The PDK used here is IHP SG13G2 with a modified .lib file: the timing, capacitance and power values were changed, while the .lef, .gds and wire RC files are unchanged. All results below are for the modified .lib, and differ from what the original PDK gives.

<file path="config.mk">
export PLATFORM = ihp-sg13g2
export DESIGN_NAME = ni_rd_histogram_reader_flat
export DESIGN_NICKNAME = d
export VERILOG_FILES = /design/src/rtl/ni_rd_histogram_reader_if.sv /design/src/rtl/ni_rd_histogram_reader.sv /design/src/flat_wrapper.sv
export SDC_FILE = /design/constraint.sdc
export NUM_CORES = 1
export LEC_CHECK = 0
export BUFFER_PORTS_ARGS = -buffer_cell sg13g2_buf_2
export CORE_MARGIN = 24
export CORE_UTILIZATION = 54
export DETAILED_ROUTE_END_ITERATION = 16
export LIB_FILES = /design/modified/sg13g2_stdcell_typ_1p20V_25C.lib
export PLACE_DENSITY = 0.82
export SYNTH_ARGS = -nofsm -noshare
export SYNTH_HDL_FRONTEND = slang
export SYNTH_SLANG_ARGS = --single-unit
</file>
<file path="constraint.sdc">
create_clock -name i_clk -period 3.5 [get_ports i_clk]
set_input_delay 0.7 -clock i_clk [delete_from_list [all_inputs] [get_ports i_clk]]
set_output_delay 0.7 -clock i_clk [all_outputs]
set_load 0.01 [all_outputs]
</file>
<file path="src/rtl/ni_rd_histogram_reader_if.sv">
// Beat stream from the histogram reader to the feature/classifier stage.
// Each beat carries one bin index with its NI and RD counts.
interface ni_rd_histogram_reader_if #(
  parameter int WIDTH = 8,
  parameter int CNT_W = 24
);
  logic             o_valid;
  logic             i_ready;
  logic [WIDTH-1:0] o_bin;
  logic [CNT_W-1:0] o_ni_cnt;
  logic [CNT_W-1:0] o_rd_cnt;
  logic             o_last;

  modport master (output o_valid, o_bin, o_ni_cnt, o_rd_cnt, o_last, input i_ready);
  modport slave  (input  o_valid, o_bin, o_ni_cnt, o_rd_cnt, o_last, output i_ready);
endinterface

</file>
<file path="src/rtl/ni_rd_histogram_reader.sv">
// NI/RD histogram read-out: walks both count RAMs bin by bin and streams them downstream.
// Build option HIST_CLEAR_ON_READ_EN: zero each bin in both RAMs as it is captured.
//
// state   | meaning
// IDLE    | waiting for i_start
// FETCH   | o_ram_addr = current bin, RAM samples it
// WAIT    | RAM_LAT cycles for read data to settle
// CAPTURE | register read data and bin index (clear the bin when enabled)
// SEND    | o_valid high, hold payload until i_ready
// DONE    | one-cycle o_done pulse
module ni_rd_histogram_reader #(
  parameter int WIDTH   = 8,
  parameter int DEPTH   = 2**WIDTH,
  parameter int CNT_W   = 24,
  parameter int RAM_LAT = 1
) (
  input  logic                     i_clk,
  input  logic                     i_rst,
  input  logic                     i_start,
  output logic                     o_busy,
  output logic                     o_done,
  output logic [WIDTH-1:0]         o_ram_addr,
  output logic                     o_ram_wren,
  output logic [CNT_W-1:0]         o_ram_wdata,
  input  logic [CNT_W-1:0]         i_ni_rdata,
  input  logic [CNT_W-1:0]         i_rd_rdata,
  output logic [CNT_W+WIDTH-1:0]   o_ni_total,
  ni_rd_histogram_reader_if.master m_if
);

  localparam int LAT_W = (RAM_LAT > 1) ? $clog2(RAM_LAT) : 1;
  localparam logic [LAT_W-1:0] LAT_LOAD = LAT_W'(RAM_LAT - 1);
  localparam logic [WIDTH-1:0] LAST_IDX = WIDTH'(DEPTH - 1);

  typedef enum logic [2:0] {
    S_IDLE, S_FETCH, S_WAIT, S_CAPTURE, S_SEND, S_DONE
  } state_t;

  state_t                 r_state;
  state_t                 w_state_nxt;
  logic [WIDTH-1:0]       r_idx;
  logic [LAT_W-1:0]       r_wait_cnt;
  logic [WIDTH-1:0]       r_bin;
  logic [CNT_W-1:0]       r_ni_cnt;
  logic [CNT_W-1:0]       r_rd_cnt;
  logic                   r_last;
  logic [CNT_W+WIDTH-1:0] r_ni_total;
  logic                   w_hs;

  assign w_hs = m_if.o_valid && m_if.i_ready;

  always_ff @(posedge i_clk) begin
    if (i_rst) r_state <= S_IDLE;
    else       r_state <= w_state_nxt;
  end

  always_comb begin
    w_state_nxt = r_state;
    case (r_state)
      S_IDLE:    if (i_start) w_state_nxt = S_FETCH;
      S_FETCH:   w_state_nxt = S_WAIT;
      S_WAIT:    if (r_wait_cnt == '0) w_state_nxt = S_CAPTURE;
      S_CAPTURE: w_state_nxt = S_SEND;
      S_SEND:    if (w_hs) w_state_nxt = (r_idx == LAST_IDX) ? S_DONE : S_FETCH;
      S_DONE:    w_state_nxt = S_IDLE;
      default:   w_state_nxt = S_IDLE;
    endcase
  end

  // Address stays on r_idx from FETCH through CAPTURE; it only moves on a handshake.
  always_ff @(posedge i_clk) begin
    if (i_rst) begin
      r_idx      <= '0;
      r_wait_cnt <= '0;
      r_bin      <= '0;
      r_ni_cnt   <= '0;
      r_rd_cnt   <= '0;
      r_last     <= 1'b0;
      r_ni_total <= '0;
    end else begin
      case (r_state)
        S_IDLE: begin
          if (i_start) begin
            r_idx      <= '0;
            r_ni_total <= '0;
          end
        end
        S_FETCH: r_wait_cnt <= LAT_LOAD;
        S_WAIT: begin
          if (r_wait_cnt != '0) r_wait_cnt <= r_wait_cnt - LAT_W'(1);
        end
        S_CAPTURE: begin
          r_bin    <= r_idx;
          r_ni_cnt <= i_ni_rdata;
          r_rd_cnt <= i_rd_rdata;
          r_last   <= (r_idx == LAST_IDX);
        end
        S_SEND: begin
          if (w_hs) begin
            r_ni_total <= r_ni_total + {{WIDTH{1'b0}}, r_ni_cnt};
            if (r_idx != LAST_IDX) r_idx <= r_idx + WIDTH'(1);
          end
        end
        default: ;
      endcase
    end
  end

  assign o_busy        = (r_state != S_IDLE);
  assign o_done        = (r_state == S_DONE);
  assign o_ram_addr    = r_idx;
  assign o_ram_wdata   = '0;
  assign o_ni_total    = r_ni_total;
  assign m_if.o_valid  = (r_state == S_SEND);
  assign m_if.o_bin    = r_bin;
  assign m_if.o_ni_cnt = r_ni_cnt;
  assign m_if.o_rd_cnt = r_rd_cnt;
  assign m_if.o_last   = r_last;

`ifdef HIST_CLEAR_ON_READ_EN
  assign o_ram_wren = (r_state == S_CAPTURE);
`else
  assign o_ram_wren = 1'b0;
`endif

endmodule
</file>
<file path="src/flat_wrapper.sv">
// flat-port wrapper written by rule: the top's interface ports become plain ports
module ni_rd_histogram_reader_flat 
#(
  parameter int WIDTH   = 8,
  parameter int DEPTH   = 2**WIDTH,
  parameter int CNT_W   = 24,
  parameter int RAM_LAT = 1
)
  (i_clk, i_rst, i_start, o_busy, o_done, o_ram_addr, o_ram_wren, o_ram_wdata, i_ni_rdata, i_rd_rdata, o_ni_total, m_if_o_valid, m_if_o_bin, m_if_o_ni_cnt, m_if_o_rd_cnt, m_if_o_last, m_if_i_ready);
  ni_rd_histogram_reader_if #(.WIDTH(WIDTH), .CNT_W(CNT_W)) m_if_i ();
  input  logic i_clk;
  input  logic i_rst;
  input  logic i_start;
  output logic o_busy;
  output logic o_done;
  output logic [WIDTH-1:0] o_ram_addr;
  output logic o_ram_wren;
  output logic [CNT_W-1:0] o_ram_wdata;
  input  logic [CNT_W-1:0] i_ni_rdata;
  input  logic [CNT_W-1:0] i_rd_rdata;
  output logic [CNT_W+WIDTH-1:0] o_ni_total;
  output wire logic [$bits(m_if_i.o_valid)-1:0] m_if_o_valid;
  output wire logic [$bits(m_if_i.o_bin)-1:0] m_if_o_bin;
  output wire logic [$bits(m_if_i.o_ni_cnt)-1:0] m_if_o_ni_cnt;
  output wire logic [$bits(m_if_i.o_rd_cnt)-1:0] m_if_o_rd_cnt;
  output wire logic [$bits(m_if_i.o_last)-1:0] m_if_o_last;
  input wire logic [$bits(m_if_i.i_ready)-1:0] m_if_i_ready;
  assign m_if_o_valid = m_if_i.o_valid;
  assign m_if_o_bin = m_if_i.o_bin;
  assign m_if_o_ni_cnt = m_if_i.o_ni_cnt;
  assign m_if_o_rd_cnt = m_if_i.o_rd_cnt;
  assign m_if_o_last = m_if_i.o_last;
  assign m_if_i.i_ready = m_if_i_ready;
  ni_rd_histogram_reader #(.WIDTH(WIDTH), .DEPTH(DEPTH), .CNT_W(CNT_W), .RAM_LAT(RAM_LAT)) u_core (.i_clk(i_clk), .i_rst(i_rst), .i_start(i_start), .o_busy(o_busy), .o_done(o_done), .o_ram_addr(o_ram_addr), .o_ram_wren(o_ram_wren), .o_ram_wdata(o_ram_wdata), .i_ni_rdata(i_ni_rdata), .i_rd_rdata(i_rd_rdata), .o_ni_total(o_ni_total), .m_if(m_if_i));
endmodule
</file>
<file path="ihp-sg13g2_excerpts/config.mk">
# From ihp-sg13g2/config.mk (excerpt)
# A value set with ?= is a default, which the design's own settings replace.
export DONT_USE_CELLS += \
sg13g2_lgcp_1 \
sg13g2_sighold \
sg13g2_slgcp_1 \
sg13g2_dfrbp_2
export IO_PLACER_V ?= Metal2
export IO_PLACER_H ?= Metal3
export MIN_ROUTING_LAYER    ?= Metal2
export MAX_ROUTING_LAYER    ?= Metal5
</file>
<file path="ihp-sg13g2_excerpts/tech.lef">
# From ihp-sg13g2/lef/sg13g2_tech.lef (excerpt)
LAYER Metal1
  TYPE ROUTING ;
  DIRECTION HORIZONTAL ;
  PITCH 0.42 ;
  WIDTH 0.16 ;
END Metal1
LAYER Metal2
  TYPE ROUTING ;
  DIRECTION VERTICAL ;
  PITCH 0.48 ;
  WIDTH 0.20 ;
END Metal2
LAYER Metal3
  TYPE ROUTING ;
  DIRECTION HORIZONTAL ;
  PITCH 0.42 ;
  WIDTH 0.20 ;
END Metal3
LAYER Metal4
  TYPE ROUTING ;
  DIRECTION VERTICAL ;
  PITCH 0.48 ;
  WIDTH 0.20 ;
END Metal4
LAYER Metal5
  TYPE ROUTING ;
  DIRECTION HORIZONTAL ;
  PITCH 0.42 ;
  WIDTH 0.20 ;
END Metal5
# From ihp-sg13g2/lef/sg13g2_stdcell.lef (excerpt)
SITE CoreSite
  CLASS CORE ;
  SIZE 0.48 BY 3.78 ;
END CoreSite
</file>
<file path="ihp-sg13g2_excerpts/setRC.tcl">
# From ihp-sg13g2/setRC.tcl (excerpt)
# kohm/um and pF/um, for estimates until the routed wires are extracted.
set_layer_rc -layer Metal2 -resistance 2.53519E-03 -capacitance 1.69121E-04
set_layer_rc -layer Metal3 -resistance 1.54329E-03 -capacitance 1.82832E-04
set_layer_rc -layer Metal4 -resistance 6.31424E-04 -capacitance 1.66454E-04
set_layer_rc -layer Metal5 -resistance 6.84051E-04 -capacitance 8.57431E-05
set_wire_rc -signal -resistance 2.07259E-03 -capacitance 1.73072E-04
set_wire_rc -clock -resistance 2.48603E-03 -capacitance 1.44812E-04
</file>
<file path="ihp-sg13g2_excerpts/modified/cells.lib">
/* modified .lib: these are not the original PDK's values */
/* An excerpt, not the whole library; the values are the modified ones that the flow read. It holds,
   for a selection of cell families, the type with the most total area after synthesis of run 1.
   Some cells of the worst setup path after layout of run 1 are included. Delay tables are given for
   some arcs of that path, cut to the rows and columns near its slews and loads. Where several
   tables fit an arc's edges, the slowest sets its delay; tables that set no delay on this path are
   left out. Further tables are examples, with their first few index points only. Everything else is
   left out. */
/* /design/modified/sg13g2_stdcell_typ_1p20V_25C.lib (modified) */
library (sg13g2_stdcell_typ_1p20V_25C) {
  delay_model : table_lookup;
  capacitive_load_unit (1,pf);
  leakage_power_unit : "1pW";
  time_unit : "1ns";
  voltage_unit : "1V";
  nom_voltage : 1.2;
  power_lut_template (POWER_7x7ds1) {
    variable_1 : input_transition_time;
    variable_2 : total_output_net_capacitance;
  }
  lu_table_template (TIMING_DELAY_7x7ds1) {
    variable_1 : input_net_transition;
    variable_2 : total_output_net_capacitance;
  }
  power_lut_template (passive_POWER_7x1ds1) {
    variable_1 : input_transition_time;
  }
  cell (sg13g2_a21o_1) {
    area : 12.7008;
    pin (X) {
      direction : "output";
      function : "((A1*A2)+B1)";
      timing () {
        related_pin : "A2";
        timing_sense : positive_unate;
        timing_type : combinational;
        when : "!B1";
        cell_rise (TIMING_DELAY_7x7ds1) {
          index_1 ("0.174, 0.3294, 0.6408, 1.263");
          index_2 ("0.001, 0.0234");
          values ( \
            "0.139328, 0.209991", \
            "0.175195, 0.247789", \
            "0.227434, 0.305069", \
            "0.298168, 0.3869" \
          );
        }
      }
    }
    pin (A1) {
      direction : "input";
      capacitance : 0.00380461;
    }
    pin (A2) {
      direction : "input";
      capacitance : 0.00393028;
    }
    pin (B1) {
      direction : "input";
      capacitance : 0.00368428;
    }
  }
  cell (sg13g2_a21oi_1) {
    area : 9.072;
    cell_leakage_power : 70.9757;
    pin (Y) {
      direction : "output";
      function : "!((A1*A2)+B1)";
      internal_power () {
        related_pin : "B1";
        rise_power (POWER_7x7ds1) {
          index_1 ("0.0186, 0.0966");
          index_2 ("0.001, 0.0234");
          values ( \
            "0.00229297, 0.00275047", \
            "0.00223219, 0.00249601" \
          );
        }
      }
    }
    pin (A1) {
      direction : "input";
      capacitance : 0.00421949;
    }
    pin (A2) {
      direction : "input";
      capacitance : 0.00426929;
    }
    pin (B1) {
      direction : "input";
      capacitance : 0.00402961;
    }
  }
  cell (sg13g2_a221oi_1) {
    area : 14.5152;
    pin (Y) {
      direction : "output";
      function : "!((A1*A2)+(B1*B2)+C1)";
      timing () {
        related_pin : "B1";
        timing_sense : negative_unate;
        timing_type : combinational;
        when : "(A1 * !A2 * B2 * !C1)";
        cell_rise (TIMING_DELAY_7x7ds1) {
          index_1 ("0.0186, 0.0966, 0.174");
          index_2 ("0.0234, 0.039");
          values ( \
            "0.290307, 0.425111", \
            "0.319431, 0.45482", \
            "0.344879, 0.480608" \
          );
        }
      }
    }
    pin (A1) {
      direction : "input";
      capacitance : 0.00415317;
    }
    pin (A2) {
      direction : "input";
      capacitance : 0.00420346;
    }
    pin (B1) {
      direction : "input";
      capacitance : 0.00409434;
    }
    pin (B2) {
      direction : "input";
      capacitance : 0.00422883;
    }
    pin (C1) {
      direction : "input";
      capacitance : 0.00399826;
    }
  }
  cell (sg13g2_and2_1) {
    area : 9.072;
    cell_leakage_power : 112.84;
    pin (X) {
      direction : "output";
      function : "(A*B)";
      timing () {
        related_pin : "A";
        timing_sense : positive_unate;
        timing_type : combinational;
        cell_fall (TIMING_DELAY_7x7ds1) {
          index_1 ("0.0966, 0.174");
          index_2 ("0.001, 0.0234");
          values ( \
            "0.103428, 0.169336", \
            "0.127481, 0.195232" \
          );
        }
      }
    }
    pin (A) {
      direction : "input";
      capacitance : 0.00239001;
    }
    pin (B) {
      direction : "input";
      capacitance : 0.00238395;
    }
  }
  cell (sg13g2_buf_1) {
    area : 7.2576;
    cell_leakage_power : 81.6346;
    pin (X) {
      direction : "output";
      function : "A";
      timing () {
        related_pin : "A";
        timing_sense : positive_unate;
        timing_type : combinational;
        cell_rise (TIMING_DELAY_7x7ds1) {
          index_1 ("0.0186, 0.0966");
          index_2 ("0.001, 0.0234");
          values ( \
            "0.0820065, 0.19027", \
            "0.136908, 0.246226" \
          );
        }
      }
    }
    pin (A) {
      direction : "input";
      capacitance : 0.00269343;
    }
  }
  cell (sg13g2_dfrbpq_1) {
    area : 48.9888;
    cell_leakage_power : 199.101;
    pin (Q) {
      direction : "output";
      function : "IQ";
      timing () {
        related_pin : "CLK";
        timing_sense : non_unate;
        timing_type : rising_edge;
        cell_fall (TIMING_DELAY_7x7ds1) {
          index_1 ("0.0186, 0.0966");
          index_2 ("0.0234, 0.039, 0.0648");
          values ( \
            "0.257215, 0.299789, 0.370057", \
            "0.303629, 0.346372, 0.416602" \
          );
        }
      }
    }
    pin (CLK) {
      direction : "input";
      capacitance : 0.00384986;
      internal_power () {
        rise_power (passive_POWER_7x1ds1) {
          index_1 ("0.0186, 0.0966");
          values ( \
            "0.0122619, 0.0118332" \
          );
        }
      }
    }
    pin (D) {
      direction : "input";
      capacitance : 0.00197327;
    }
    pin (RESET_B) {
      direction : "input";
      capacitance : 0.00707046;
    }
    ff (IQ,IQN) {
      clear : "RESET_B'";
      clocked_on : "CLK";
      next_state : "D";
    }
  }
  cell (sg13g2_inv_1) {
    area : 5.4432;
    cell_leakage_power : 30.2415;
    pin (Y) {
      direction : "output";
      function : "!(A)";
      timing () {
        related_pin : "A";
        timing_sense : negative_unate;
        timing_type : combinational;
        cell_rise (TIMING_DELAY_7x7ds1) {
          index_1 ("0.0186, 0.0966");
          index_2 ("0.001, 0.0234, 0.039");
          values ( \
            "0.0222099, 0.0916887, 0.138388", \
            "0.0430201, 0.137569, 0.186129" \
          );
        }
      }
    }
    pin (A) {
      direction : "input";
      capacitance : 0.00283878;
    }
  }
  cell (sg13g2_mux2_1) {
    area : 18.144;
    cell_leakage_power : 98.5356;
    pin (X) {
      direction : "output";
      function : "(!S*A0)+(S*A1)";
      timing () {
        related_pin : "A0";
        timing_sense : positive_unate;
        timing_type : combinational;
        cell_rise (TIMING_DELAY_7x7ds1) {
          index_1 ("0.0186, 0.0966");
          index_2 ("0.001, 0.0234");
          values ( \
            "0.139972, 0.265091", \
            "0.202892, 0.328601" \
          );
        }
      }
    }
    pin (A0) {
      direction : "input";
      capacitance : 0.00269713;
    }
    pin (A1) {
      direction : "input";
      capacitance : 0.00279807;
    }
    pin (S) {
      direction : "input";
      capacitance : 0.0048988;
    }
  }
  cell (sg13g2_nand2_1) {
    area : 7.2576;
    cell_leakage_power : 56.0595;
    pin (Y) {
      direction : "output";
      function : "!(A*B)";
      timing () {
        related_pin : "A";
        timing_sense : negative_unate;
        timing_type : combinational;
        cell_rise (TIMING_DELAY_7x7ds1) {
          index_1 ("0.0186, 0.0966");
          index_2 ("0.001, 0.0234, 0.039");
          values ( \
            "0.0306693, 0.117261, 0.17563", \
            "0.0590026, 0.174843, 0.235293" \
          );
        }
      }
      internal_power () {
        related_pin : "B";
        rise_power (POWER_7x7ds1) {
          index_1 ("0.0186, 0.0966, 0.174");
          index_2 ("0.001, 0.0234, 0.039");
          values ( \
            "0.00347185, 0.00373445, 0.00369052", \
            "0.00320033, 0.00349216, 0.00350141", \
            "0.0034074, 0.0033824, 0.00344845" \
          );
        }
      }
    }
    pin (A) {
      direction : "input";
      capacitance : 0.00268391;
    }
    pin (B) {
      direction : "input";
      capacitance : 0.00276965;
    }
  }
  cell (sg13g2_nor2_1) {
    area : 7.2576;
    cell_leakage_power : 38.974;
    pin (Y) {
      direction : "output";
      function : "!(A+B)";
      timing () {
        related_pin : "B";
        timing_sense : negative_unate;
        timing_type : combinational;
        cell_rise (TIMING_DELAY_7x7ds1) {
          index_1 ("0.0186, 0.0966, 0.174");
          index_2 ("0.001, 0.0234");
          values ( \
            "0.0418236, 0.198103", \
            "0.0688156, 0.239762", \
            "0.0833956, 0.27901" \
          );
        }
      }
    }
    pin (A) {
      direction : "input";
      capacitance : 0.0040441;
    }
    pin (B) {
      direction : "input";
      capacitance : 0.00388235;
    }
  }
  cell (sg13g2_o21ai_1) {
    area : 9.072;
    cell_leakage_power : 55.7216;
    pin (Y) {
      direction : "output";
      function : "!((A1+A2)*B1)";
      timing () {
        related_pin : "A1";
        timing_sense : negative_unate;
        timing_type : combinational;
        cell_fall (TIMING_DELAY_7x7ds1) {
          index_1 ("0.0966, 0.174, 0.3294");
          index_2 ("0.001, 0.0234");
          values ( \
            "0.104693, 0.252474", \
            "0.128537, 0.295006", \
            "0.159402, 0.364005" \
          );
        }
      }
    }
    pin (A1) {
      direction : "input";
      capacitance : 0.00394471;
    }
    pin (A2) {
      direction : "input";
      capacitance : 0.0039085;
    }
    pin (B1) {
      direction : "input";
      capacitance : 0.00375527;
    }
  }
  cell (sg13g2_or3_1) {
    area : 12.7008;
    pin (X) {
      direction : "output";
      function : "(A+B+C)";
      timing () {
        related_pin : "A";
        timing_sense : positive_unate;
        timing_type : combinational;
        cell_fall (TIMING_DELAY_7x7ds1) {
          index_1 ("0.0186, 0.0966, 0.174");
          index_2 ("0.001, 0.0234");
          values ( \
            "0.248645, 0.38879", \
            "0.29915, 0.439585", \
            "0.334406, 0.477054" \
          );
        }
      }
    }
    pin (A) {
      direction : "input";
      capacitance : 0.00243858;
    }
    pin (B) {
      direction : "input";
      capacitance : 0.00237597;
    }
    pin (C) {
      direction : "input";
      capacitance : 0.0022589;
    }
  }
  cell (sg13g2_or4_1) {
    area : 14.5152;
    cell_leakage_power : 57.0901;
    pin (X) {
      direction : "output";
      function : "(A+B+C+D)";
    }
    pin (A) {
      direction : "input";
      capacitance : 0.00243258;
    }
    pin (B) {
      direction : "input";
      capacitance : 0.00234732;
    }
    pin (C) {
      direction : "input";
      capacitance : 0.00231653;
    }
    pin (D) {
      direction : "input";
      capacitance : 0.00223935;
    }
  }
  cell (sg13g2_tiehi) {
    area : 7.2576;
    cell_leakage_power : 24.9684;
    pin (L_HI) {
      direction : "output";
      function : "1";
    }
  }
  cell (sg13g2_xnor2_1) {
    area : 14.5152;
    cell_leakage_power : 109.07;
    pin (Y) {
      direction : "output";
      function : "!(A^B)";
      timing () {
        related_pin : "A";
        timing_sense : non_unate;
        timing_type : combinational;
        cell_rise (TIMING_DELAY_7x7ds1) {
          index_1 ("0.0186, 0.0966, 0.174");
          index_2 ("0.001, 0.0234");
          values ( \
            "0.102809, 0.352324", \
            "0.154862, 0.413122", \
            "0.187199, 0.465634" \
          );
        }
      }
    }
    pin (A) {
      direction : "input";
      capacitance : 0.0075332;
    }
    pin (B) {
      direction : "input";
      capacitance : 0.00681834;
    }
  }
}
</file>
The following results are with the modified .lib, not the original.
The excerpt's cells in the synthesized netlist of run 1
{"lib_cell": "dfrbpq_1", "count": 100, "area_um2": 4898.9}
{"lib_cell": "nand2_1", "count": 146, "area_um2": 1059.6}
{"lib_cell": "a21oi_1", "count": 97, "area_um2": 880.0}
{"lib_cell": "nor2_1", "count": 66, "area_um2": 479.0}
{"lib_cell": "buf_1", "count": 62, "area_um2": 450.0}
{"lib_cell": "o21ai_1", "count": 39, "area_um2": 353.8}
{"lib_cell": "xnor2_1", "count": 19, "area_um2": 275.8}
{"lib_cell": "a21o_1", "count": 17, "area_um2": 215.9}
{"lib_cell": "a221oi_1", "count": 10, "area_um2": 145.2}
{"lib_cell": "and2_1", "count": 15, "area_um2": 136.1}
{"lib_cell": "inv_1", "count": 25, "area_um2": 136.1}
{"lib_cell": "or4_1", "count": 4, "area_um2": 58.1}
{"lib_cell": "mux2_1", "count": 3, "area_um2": 54.4}
{"lib_cell": "or3_1", "count": 2, "area_um2": 25.4}
{"lib_cell": "tiehi", "count": 1, "area_um2": 7.3}
{"lib_cell": "types not in the excerpt (16)", "count": 140, "area_um2": 1483.6}
{"lib_cell": "total", "count": 746, "area_um2": 10659.0}

Cell delays on the worst setup path of the routed design of run 1
Extracted parasitics: loads include the wires, and delays are computed at the effective capacitance, not at the whole load.
{"block": "layout_launch", "path_type": "register to register", "launch_clk_at_ns": 0.5752}
{"lib_cell": "dfrbpq_1", "arc": "CLK->Q", "edge_in_out": "rise->fall", "wire_delay_in_ns": 0.0000, "input_slew_ns": 0.0630, "load_pF": 0.0282, "arc_delay_ns": 0.2966}
{"lib_cell": "nor2_1", "arc": "B->Y", "edge_in_out": "fall->rise", "wire_delay_in_ns": 0.0002, "input_slew_ns": 0.1132, "load_pF": 0.0093, "arc_delay_ns": 0.1376}
{"lib_cell": "o21ai_1", "arc": "A1->Y", "edge_in_out": "rise->fall", "wire_delay_in_ns": 0.0000, "input_slew_ns": 0.1277, "load_pF": 0.0133, "arc_delay_ns": 0.1993}
{"lib_cell": "a221oi_1", "arc": "B2->Y", "edge_in_out": "fall->rise", "wire_delay_in_ns": 0.0001, "input_slew_ns": 0.1461, "load_pF": 0.0193, "arc_delay_ns": 0.3106}
{"lib_cell": "o21ai_1", "arc": "A1->Y", "edge_in_out": "rise->fall", "wire_delay_in_ns": 0.0004, "input_slew_ns": 0.2932, "load_pF": 0.0140, "arc_delay_ns": 0.2657}
{"lib_cell": "a221oi_1", "arc": "A1->Y", "edge_in_out": "fall->rise", "wire_delay_in_ns": 0.0002, "input_slew_ns": 0.1847, "load_pF": 0.0325, "arc_delay_ns": 0.4352}
{"lib_cell": "a21o_1", "arc": "A2->X", "edge_in_out": "rise->rise", "wire_delay_in_ns": 0.0010, "input_slew_ns": 0.4463, "load_pF": 0.0046, "arc_delay_ns": 0.2069}
{"lib_cell": "a221oi_1", "arc": "A2->Y", "edge_in_out": "rise->fall", "wire_delay_in_ns": 0.0000, "input_slew_ns": 0.0414, "load_pF": 0.0142, "arc_delay_ns": 0.1221}
{"lib_cell": "a221oi_1", "arc": "B1->Y", "edge_in_out": "fall->rise", "wire_delay_in_ns": 0.0001, "input_slew_ns": 0.1646, "load_pF": 0.0302, "arc_delay_ns": 0.4009}
{"lib_cell": "nor2_2", "arc": "A->Y", "edge_in_out": "rise->fall", "wire_delay_in_ns": 0.0003, "input_slew_ns": 0.4199, "load_pF": 0.0240, "arc_delay_ns": 0.2112}
{"lib_cell": "and2_1", "arc": "A->X", "edge_in_out": "fall->fall", "wire_delay_in_ns": 0.0004, "input_slew_ns": 0.1466, "load_pF": 0.0035, "arc_delay_ns": 0.1266}
{"lib_cell": "or3_1", "arc": "A->X", "edge_in_out": "fall->fall", "wire_delay_in_ns": 0.0000, "input_slew_ns": 0.0300, "load_pF": 0.0027, "arc_delay_ns": 0.2669}
{"block": "layout_capture", "arrival_ns": 3.5576, "required_ns": 3.9294, "path_slack_ns": 0.3718}

The following results are with the modified .lib, not the original.
==> reports/qor.yml, run 1 <==
sta:
  tightest_slew_ns: 0.458
  max_freq_mhz: 320
  hold_violations: 0
  finalCritPeriodShare_pct: 89.4
  fin_crit_ns: 3.13
  setup_tns_ns: 0
  rsz0062_at_grt: "false"
  slew_viol_final: 0
  skew_ns: 0.00989
  setup_viol: 0
  setup_slack_ns: 0.372
  drv_fanout: 1
  hold_slack_ns: 0.353
  slew_headroom_pct: 81.7
route:
  wl_metal4_mm: 1.20
  dr.pass1.iters: 4
  viasPerCell: 5.41
  routedWlPerCell_um: 24.0
  vias: 5574
  drc: 0
  wirelength_mm: 24.7
  drtAntennaViolNets: 0
  wl_metal3_mm: 10.2
  drt_iter0_markers: 370
  wl_metal2_mm: 13.2
global_routing:
  grtUsageTotal_pct: 9.21
  antenna_found_initial: 0
  grt_pass1_vias: 5628
  grt_max_degree: 17
  grt.overflow.total: 0
  grt_pass1_wl_mm: 38.2
setup_path:
  crit_slowest_cell: "a221oi_1"
  cp-end-kind: "flip-flop"
  worst-path-stages: 11
  slowest_delay_ns: 0.44
  cpLargestDelayFamily: "compound AO/OA/AOI/OAI gates"
  startpoint_type: "flip-flop"
  critPathArrivalTime_ns: 3.56
  critPathKind: "flip-flop to flip-flop"
  path_max_fanout: 5
  crit_buf_inv: 0
  rr_worst_depth: 11
  cp.required_ns: 3.93
  cp_cell_sequence: "nor2_1 > o21ai_1 > a221oi_1 > o21ai_1 > a221oi_1 > a21o_1 > a221oi_1 > a221oi_1 > nor2_2 > and2_1 > or3_1"
  cpMostUsedCell: "a221oi_1"
min_path:
  hold_depth: 3
  hold_class: "input port to flip-flop"
floorplanning:
  io_pins: 177
  n_tap_cell: 0
  rows: 36
  fp.dieW_um: 189
  die-height_um: 189
  dieArea_sq_mm: 0.0355
  start_util_pct: 55.9
  core_area_sq_mm: 0.0191
yosys:
  yosysWarnings: 1
  syn-cell-area_sq_mm: 0.0107
  synth_seq_area_share_pct: 46.0
  synth.distinct_cells: 31
  yosys.area.top_type: "dfrbpq_1"
  synth_area_leaders: "dfrbpq_1 46%, nand2_1 9.9%, a21oi_1 8.3%"
  synth-seq-cells: 100
  synth.top_cell.area_share_pct: 46.0
  postSynthAreaPerCell_sq_um: 14.3
  postSynthCellCount: 746
finish:
  syn_to_final_growth_pct: 27.7
  diodes: 0
  drive_gt1_share_pct: 18.1
  stdcell_area_sq_mm: 0.0136
  mostFrequentLayoutCells: "152 x buf_2, 146 x nand2_1, 100 x dfrbpq_1, 100 x tiehi, 97 x a21oi_1"
  nFillCells: 950
  final_common_cell: "buf_2"
  final_nets: 1072
place:
  post-place-ws_ns: 0.464
  dpl.hpwl_mm: 19.6
  place.gp.congestion: 0.554
  portBuffers: 151
  placed_cell_area_sq_mm: 0.0127
clock_network:
  cts_buffers: 17
  clockRootBuffer: "buf_8"
  htreeDepth: 4
  cts_buffer_depth: 2
  postCtsSetupBuffers: 0
  clkSlewWorstSetupHoldPaths_ns: 0.06
  cts_tree: "done"
  clock_latency_ns: 0.58
  post_cts_resized: 0
  hold_buffers: 0
  cts_num_sinks: 100
pwr:
  p_comb_share_pct: 5.4
  internal-power_mw: 2.72
  power.density_mw_per_mm2: 241
  seq_power_share_pct: 53.0
  clock_power_share_pct: 41.6
  p_total_mw: 3.28
  vdd.ir_drop.worst_mv: 4.24
  swShare_pct: 17.1
  p_sw_mw: 0.561
  power_leakage_nw: 201
flow_run:
  max-cap-violations: 0
status:
  violations: "fanout limit"
  outcome: "finished, violations left"
worst register-to-register path, stage by stage (launching register included):
cell	delay, ns
dfrbpq_1	0.30
nor2_1	0.14
o21ai_1	0.20
a221oi_1	0.31
o21ai_1	0.27
a221oi_1	0.44
a21o_1	0.21
a221oi_1	0.12
a221oi_1	0.40
nor2_2	0.21
and2_1	0.13
or3_1	0.27
synth_stat cells:
| master | count |
|---|---|
| nand2_1 | 146 |
| dfrbpq_1 | 100 |
| a21oi_1 | 97 |
| nor2_1 | 66 |
| buf_1 | 62 |
| o21ai_1 | 39 |
| nor3_1 | 28 |
| inv_1 | 25 |
| nand3_1 | 20 |
| xnor2_1 | 19 |
| a21o_1 | 17 |
| a22oi_1 | 16 |
| and2_1 | 15 |
| a221oi_1 | 10 |
| nand2b_1 | 10 |
| nand4_1 | 9 |
| nor4_1 | 9 |
| xor2_1 | 9 |
| nand3b_1 | 7 |
| nor2b_1 | 7 |
| or2_1 | 6 |
| buf_2 | 5 |
| buf_4 | 5 |
| or4_1 | 4 |
| buf_8 | 3 |
| mux2_1 | 3 |
| nor2_2 | 3 |
| or2_2 | 2 |
| or3_1 | 2 |
| tiehi | 1 |
| tielo | 1 |
flip-flops by register name (all words and copies together) (netlist names):
signal and cells:
u_core.o_ni_total 32, u_core.m_if.o_bin 8, u_core.m_if.o_rd_cnt 24, u_core.r_state 3
u_core.m_if.o_ni_cnt 24, u_core.o_ram_addr 8, u_core.m_if.o_last 1
per-layer routing:
layer   GRT usage, %  part of all wire [%]  vias to the layer above
Metal5             0                  0.14                        -
Metal4         0.472                   4.9                        4
Metal3          14.0                    41                      127
Metal2          23.5                    54                     2432
Metal1             -                     -                     3011
final cells by class:
class                      count  area (sq um)  share of cell area [%]
inverter                      25           136                   0.999
timing repair buffer         207          1780                    13.1
tie                          125           907                    6.66
sequential                   100          4900                    36.0
clock buffer                  29           924                    6.78
multi-input combinational    544          4970                    36.5
power groups by stage:
stage	clock, mW	sequential [mW]	combinational [mW]
floorplan	0	1.77	0.122
global placement	0	1.77	0.170
detailed placement	0	1.77	0.172
CTS	1.38	1.74	0.174
global route	1.43	1.74	0.197
finish	1.37	1.74	0.177
cell families after synthesis:
family	count (synthesis)	synth area share (%)
AOI/OAI and AO/OA	179	16.6
other	2	0.136
and+or+nand+nor	334	25.7
muxes	3	0.511
xor gates and xnor gates	28	3.81
buffers and inverters	100	7.27
DFF	100	46.0
per-stage QoR:
step / instances / utilization (%)
3_3_place_gp: 1001 / 66.5
6_report: 1030 / 71.4
4_1_cts: 1030 / 71.4
5_1_grt: 1030 / 71.4
2_1_floorplan: 869 / -
3_5_place_dp: 1001 / 66.5
path summary, 6_finish.rpt:
check / start / to / slack [ns]
setup / recovery: u_core.m_if.o_ni_cnt[1] / u_core.o_ni_total[28] / 0.37
hold / removal: i_ni_rdata[8] / u_core.m_if.o_ni_cnt[8] / 0.35
setup reg to reg: u_core.m_if.o_ni_cnt[1] / u_core.o_ni_total[28] / 0.37
hold reg to reg: u_core.m_if.o_rd_cnt[11] / u_core.m_if.o_rd_cnt[11] / 0.39
Power figures use the tool's default switching activity.
==> inputs of run 2 (changes only) <==
--- a/config.mk
+++ b/config.mk
@@ -6,7 +6,6 @@
 export NUM_CORES = 1
 export LEC_CHECK = 0
 export BUFFER_PORTS_ARGS = -buffer_cell sg13g2_buf_2
-export CORE_MARGIN = 24
 export CORE_UTILIZATION = 54
 export DETAILED_ROUTE_END_ITERATION = 16
 export LIB_FILES = /design/modified/sg13g2_stdcell_typ_1p20V_25C.lib
The following results are with the modified .lib, not the original.
==> run 2 against run 1 <==
Compared with the run above: the flow still finishes with violations (fanout limit); combinational power barely moved; critical path depth did not move; setup slack got worse by 0.11 ns; clock power barely moved; critical path type unchanged; critical endpoint unchanged; largest cell class unchanged.
==> reports/qor.yml, run 2 (synthesis results as in run 1) <==
status:
  outcome: "finished, violations left"
  violations: "fanout limit"
finish:
  final_nets: 1073  # +0.093%
  largest_reg_flops: 32  # unchanged
  final_common_cell: "buf_2"
  final_cells: 1031  # +0.097%
  diodes: 0  # unchanged
  syn_to_final_growth_pct: 27.8  # about the same
  mostFrequentLayoutCells: "154 x buf_2, 146 x nand2_1, 100 x dfrbpq_1, 100 x tiehi, 97 x a21oi_1"
  drive_gt1_share_pct: 18.2  # +0.18 points
pwr:
  power_leakage_nw: 202  # +0.69%
  power.density_mw_per_mm2: 241  # about the same
  vdd.ir_drop.worst_mv: 8.32  # +96%
clock_network:
  cts_buffers: 17  # unchanged
  post_cts_resized: 0  # unchanged
  clkSlewWorstSetupHoldPaths_ns: 0.06  # about the same
  cts_tree: "done"
  cts_num_sinks: 100  # unchanged
  clock_latency_ns: 0.58  # about the same
  hold_buffers: 0  # unchanged
  clockRootBuffer: "buf_8"
  cts_buffer_depth: 2  # unchanged
  htreeDepth: 4  # unchanged
  postCtsSetupBuffers: 0  # unchanged
min_path:
  hold_path_startpoint: "i_ni_rdata[22]"
  hold_class: "input port to flip-flop"
  min_to: "u_core.m_if.o_ni_cnt[22]"
  hold_depth: 3  # unchanged
setup_path:
  critPathKind: "flip-flop to flip-flop"
  r2r_slack_ns: 0.26  # -0.11 ns
  path_max_fanout: 6  # +1
  cp-end-kind: "flip-flop"
  rr_worst_depth: 11  # unchanged
  startpoint_type: "flip-flop"
  reg2reg_from: "u_core.m_if.o_ni_cnt[1]"
  timing.rr.end: "u_core.o_ni_total[28]"
  critPathArrivalTime_ns: 3.67  # +0.11 ns
  cp.required_ns: 3.93  # about the same
sta:
  setup_tns_ns: 0  # unchanged
  slew_headroom_pct: 79.2  # -2.5 points
  setup_viol: 0  # unchanged
  rsz0062_at_grt: "false"
  hold_slack_ns: 0.361  # +0.00802 ns
  finalCritPeriodShare_pct: 92.5  # +3.1 points
  drv_fanout: 1  # unchanged
  tightest_slew_ns: 0.521  # +0.0630 ns
  max_freq_mhz: 309  # -3.4%
  hold_violations: 0  # unchanged
  skew_ns: 0.00727  # -0.00262 ns
  slew_viol_final: 0  # unchanged
  fin_crit_ns: 3.24  # +0.110 ns
flow_run:
  max-cap-violations: 0  # unchanged
global_routing:
  antenna_found_initial: 0  # unchanged
  grtUsageTotal_pct: 10.6  # +1.4 points
  grt_pass1_vias: 5601  # -0.48%
  grt_pass1_wl_mm: 38.0  # -0.58%
  grt.overflow.total: 0  # unchanged
  grt_max_degree: 17  # unchanged
floorplanning:
  n_tap_cell: 0  # unchanged
  start_util_pct: 55.9  # unchanged
  io_pins: 177  # unchanged
  die-height_um: 176  # -6.9%
  core_area_sq_mm: 0.0191  # unchanged
  rows: 36  # unchanged
  fp.dieW_um: 176  # -6.9%
  dieArea_sq_mm: 0.0308  # -13%
place:
  place.gp.congestion: 0.550  # -0.65%
  portBuffers: 151  # unchanged
  dp_cells: 1002  # +0.10%
  dpl.hpwl_mm: 18.9  # -3.8%
route:
  dr.pass1.iters: 5  # +1
  vias: 5720  # +2.6%
  routedWlPerCell_um: 23.5  # -1.8%
  drt_iter0_markers: 361  # -2.4%
  drc: 0  # unchanged
  viasPerCell: 5.55  # +2.5%
  wirelength_mm: 24.3  # -1.7%
  drtAntennaViolNets: 0  # unchanged
## run 2: changes by cell type in the layout (fill, tap and decap cells not counted)
cell	delta
buf_2	+2
buf_1	-1
## run 2: how the worst max path moves through the flow
stage | slack, ns | endpoint | cells past startpoint | start
2_1_floorplan | 0.67 | u_core.o_ni_total[30] | 13 | u_core.m_if.o_ni_cnt[4]
3_3_place_gp | 0.44 | u_core.o_ni_total[28] | 11 | u_core.m_if.o_ni_cnt[1]
3_5_place_dp | 0.36 | u_core.o_ni_total[28] | 11 | u_core.m_if.o_ni_cnt[1]
4_1_cts | 0.29 | u_core.o_ni_total[28] | 11 | u_core.m_if.o_ni_cnt[0]
5_1_grt | 0.005 | u_core.o_ni_total[28] | 11 | u_core.m_if.o_ni_cnt[1]
6_report | 0.26 | u_core.o_ni_total[28] | 11 | u_core.m_if.o_ni_cnt[1]
## run 2: final cells by class
cell class / count / area [sq um]
multi-input cells: 544 / 4970
repair buffers: 208 / 1790
fillers: 964 / 5450
flip-flops and latches: 100 / 4900
inverters: 25 / 136
tie cells: 125 / 907
clock buffers: 29 / 924
## run 2: worst max-delay path: stages (launching register included)
cell      delay [ns]
dfrbpq_1        0.30
nor2_1          0.14
o21ai_1         0.22
a221oi_1        0.32
o21ai_1         0.25
a221oi_1        0.48
a21oi_1         0.29
a21o_1          0.19
a221oi_1        0.29
nor2_2          0.20
and2_1          0.13
or3_1           0.27
## run 2: report_power, final
part           switching, mW  internal, mW
sequential            0.0149          1.73
clock                  0.437         0.931
combinational          0.112        0.0646
total                  0.565          2.72
## run 2: through the flow
step / instance area, sq um / setup slack [ns] / total power, mW / utilization (%)
after floorplan: 11600 / 0.670 / 1.89 / -
after global placement: 12700 / 0.444 / 1.94 / 66.6
after detailed placement: 12700 / 0.362 / 1.95 / 66.6
after CTS: 13600 / 0.292 / 3.30 / 71.4
after global routing: 13600 / 0.00522 / 3.37 / 71.4
final: 13600 / 0.262 / 3.29 / 71.4
## run 2: routing by layer
metal   vias to the layer above  wire length, um  GRT usage [%]
Metal1                     3016                -              -
Metal2                     2530            13700           29.6
Metal3                      170             9450           14.5
Metal4                        4             1030         0.0147
Metal5                        -               32              0
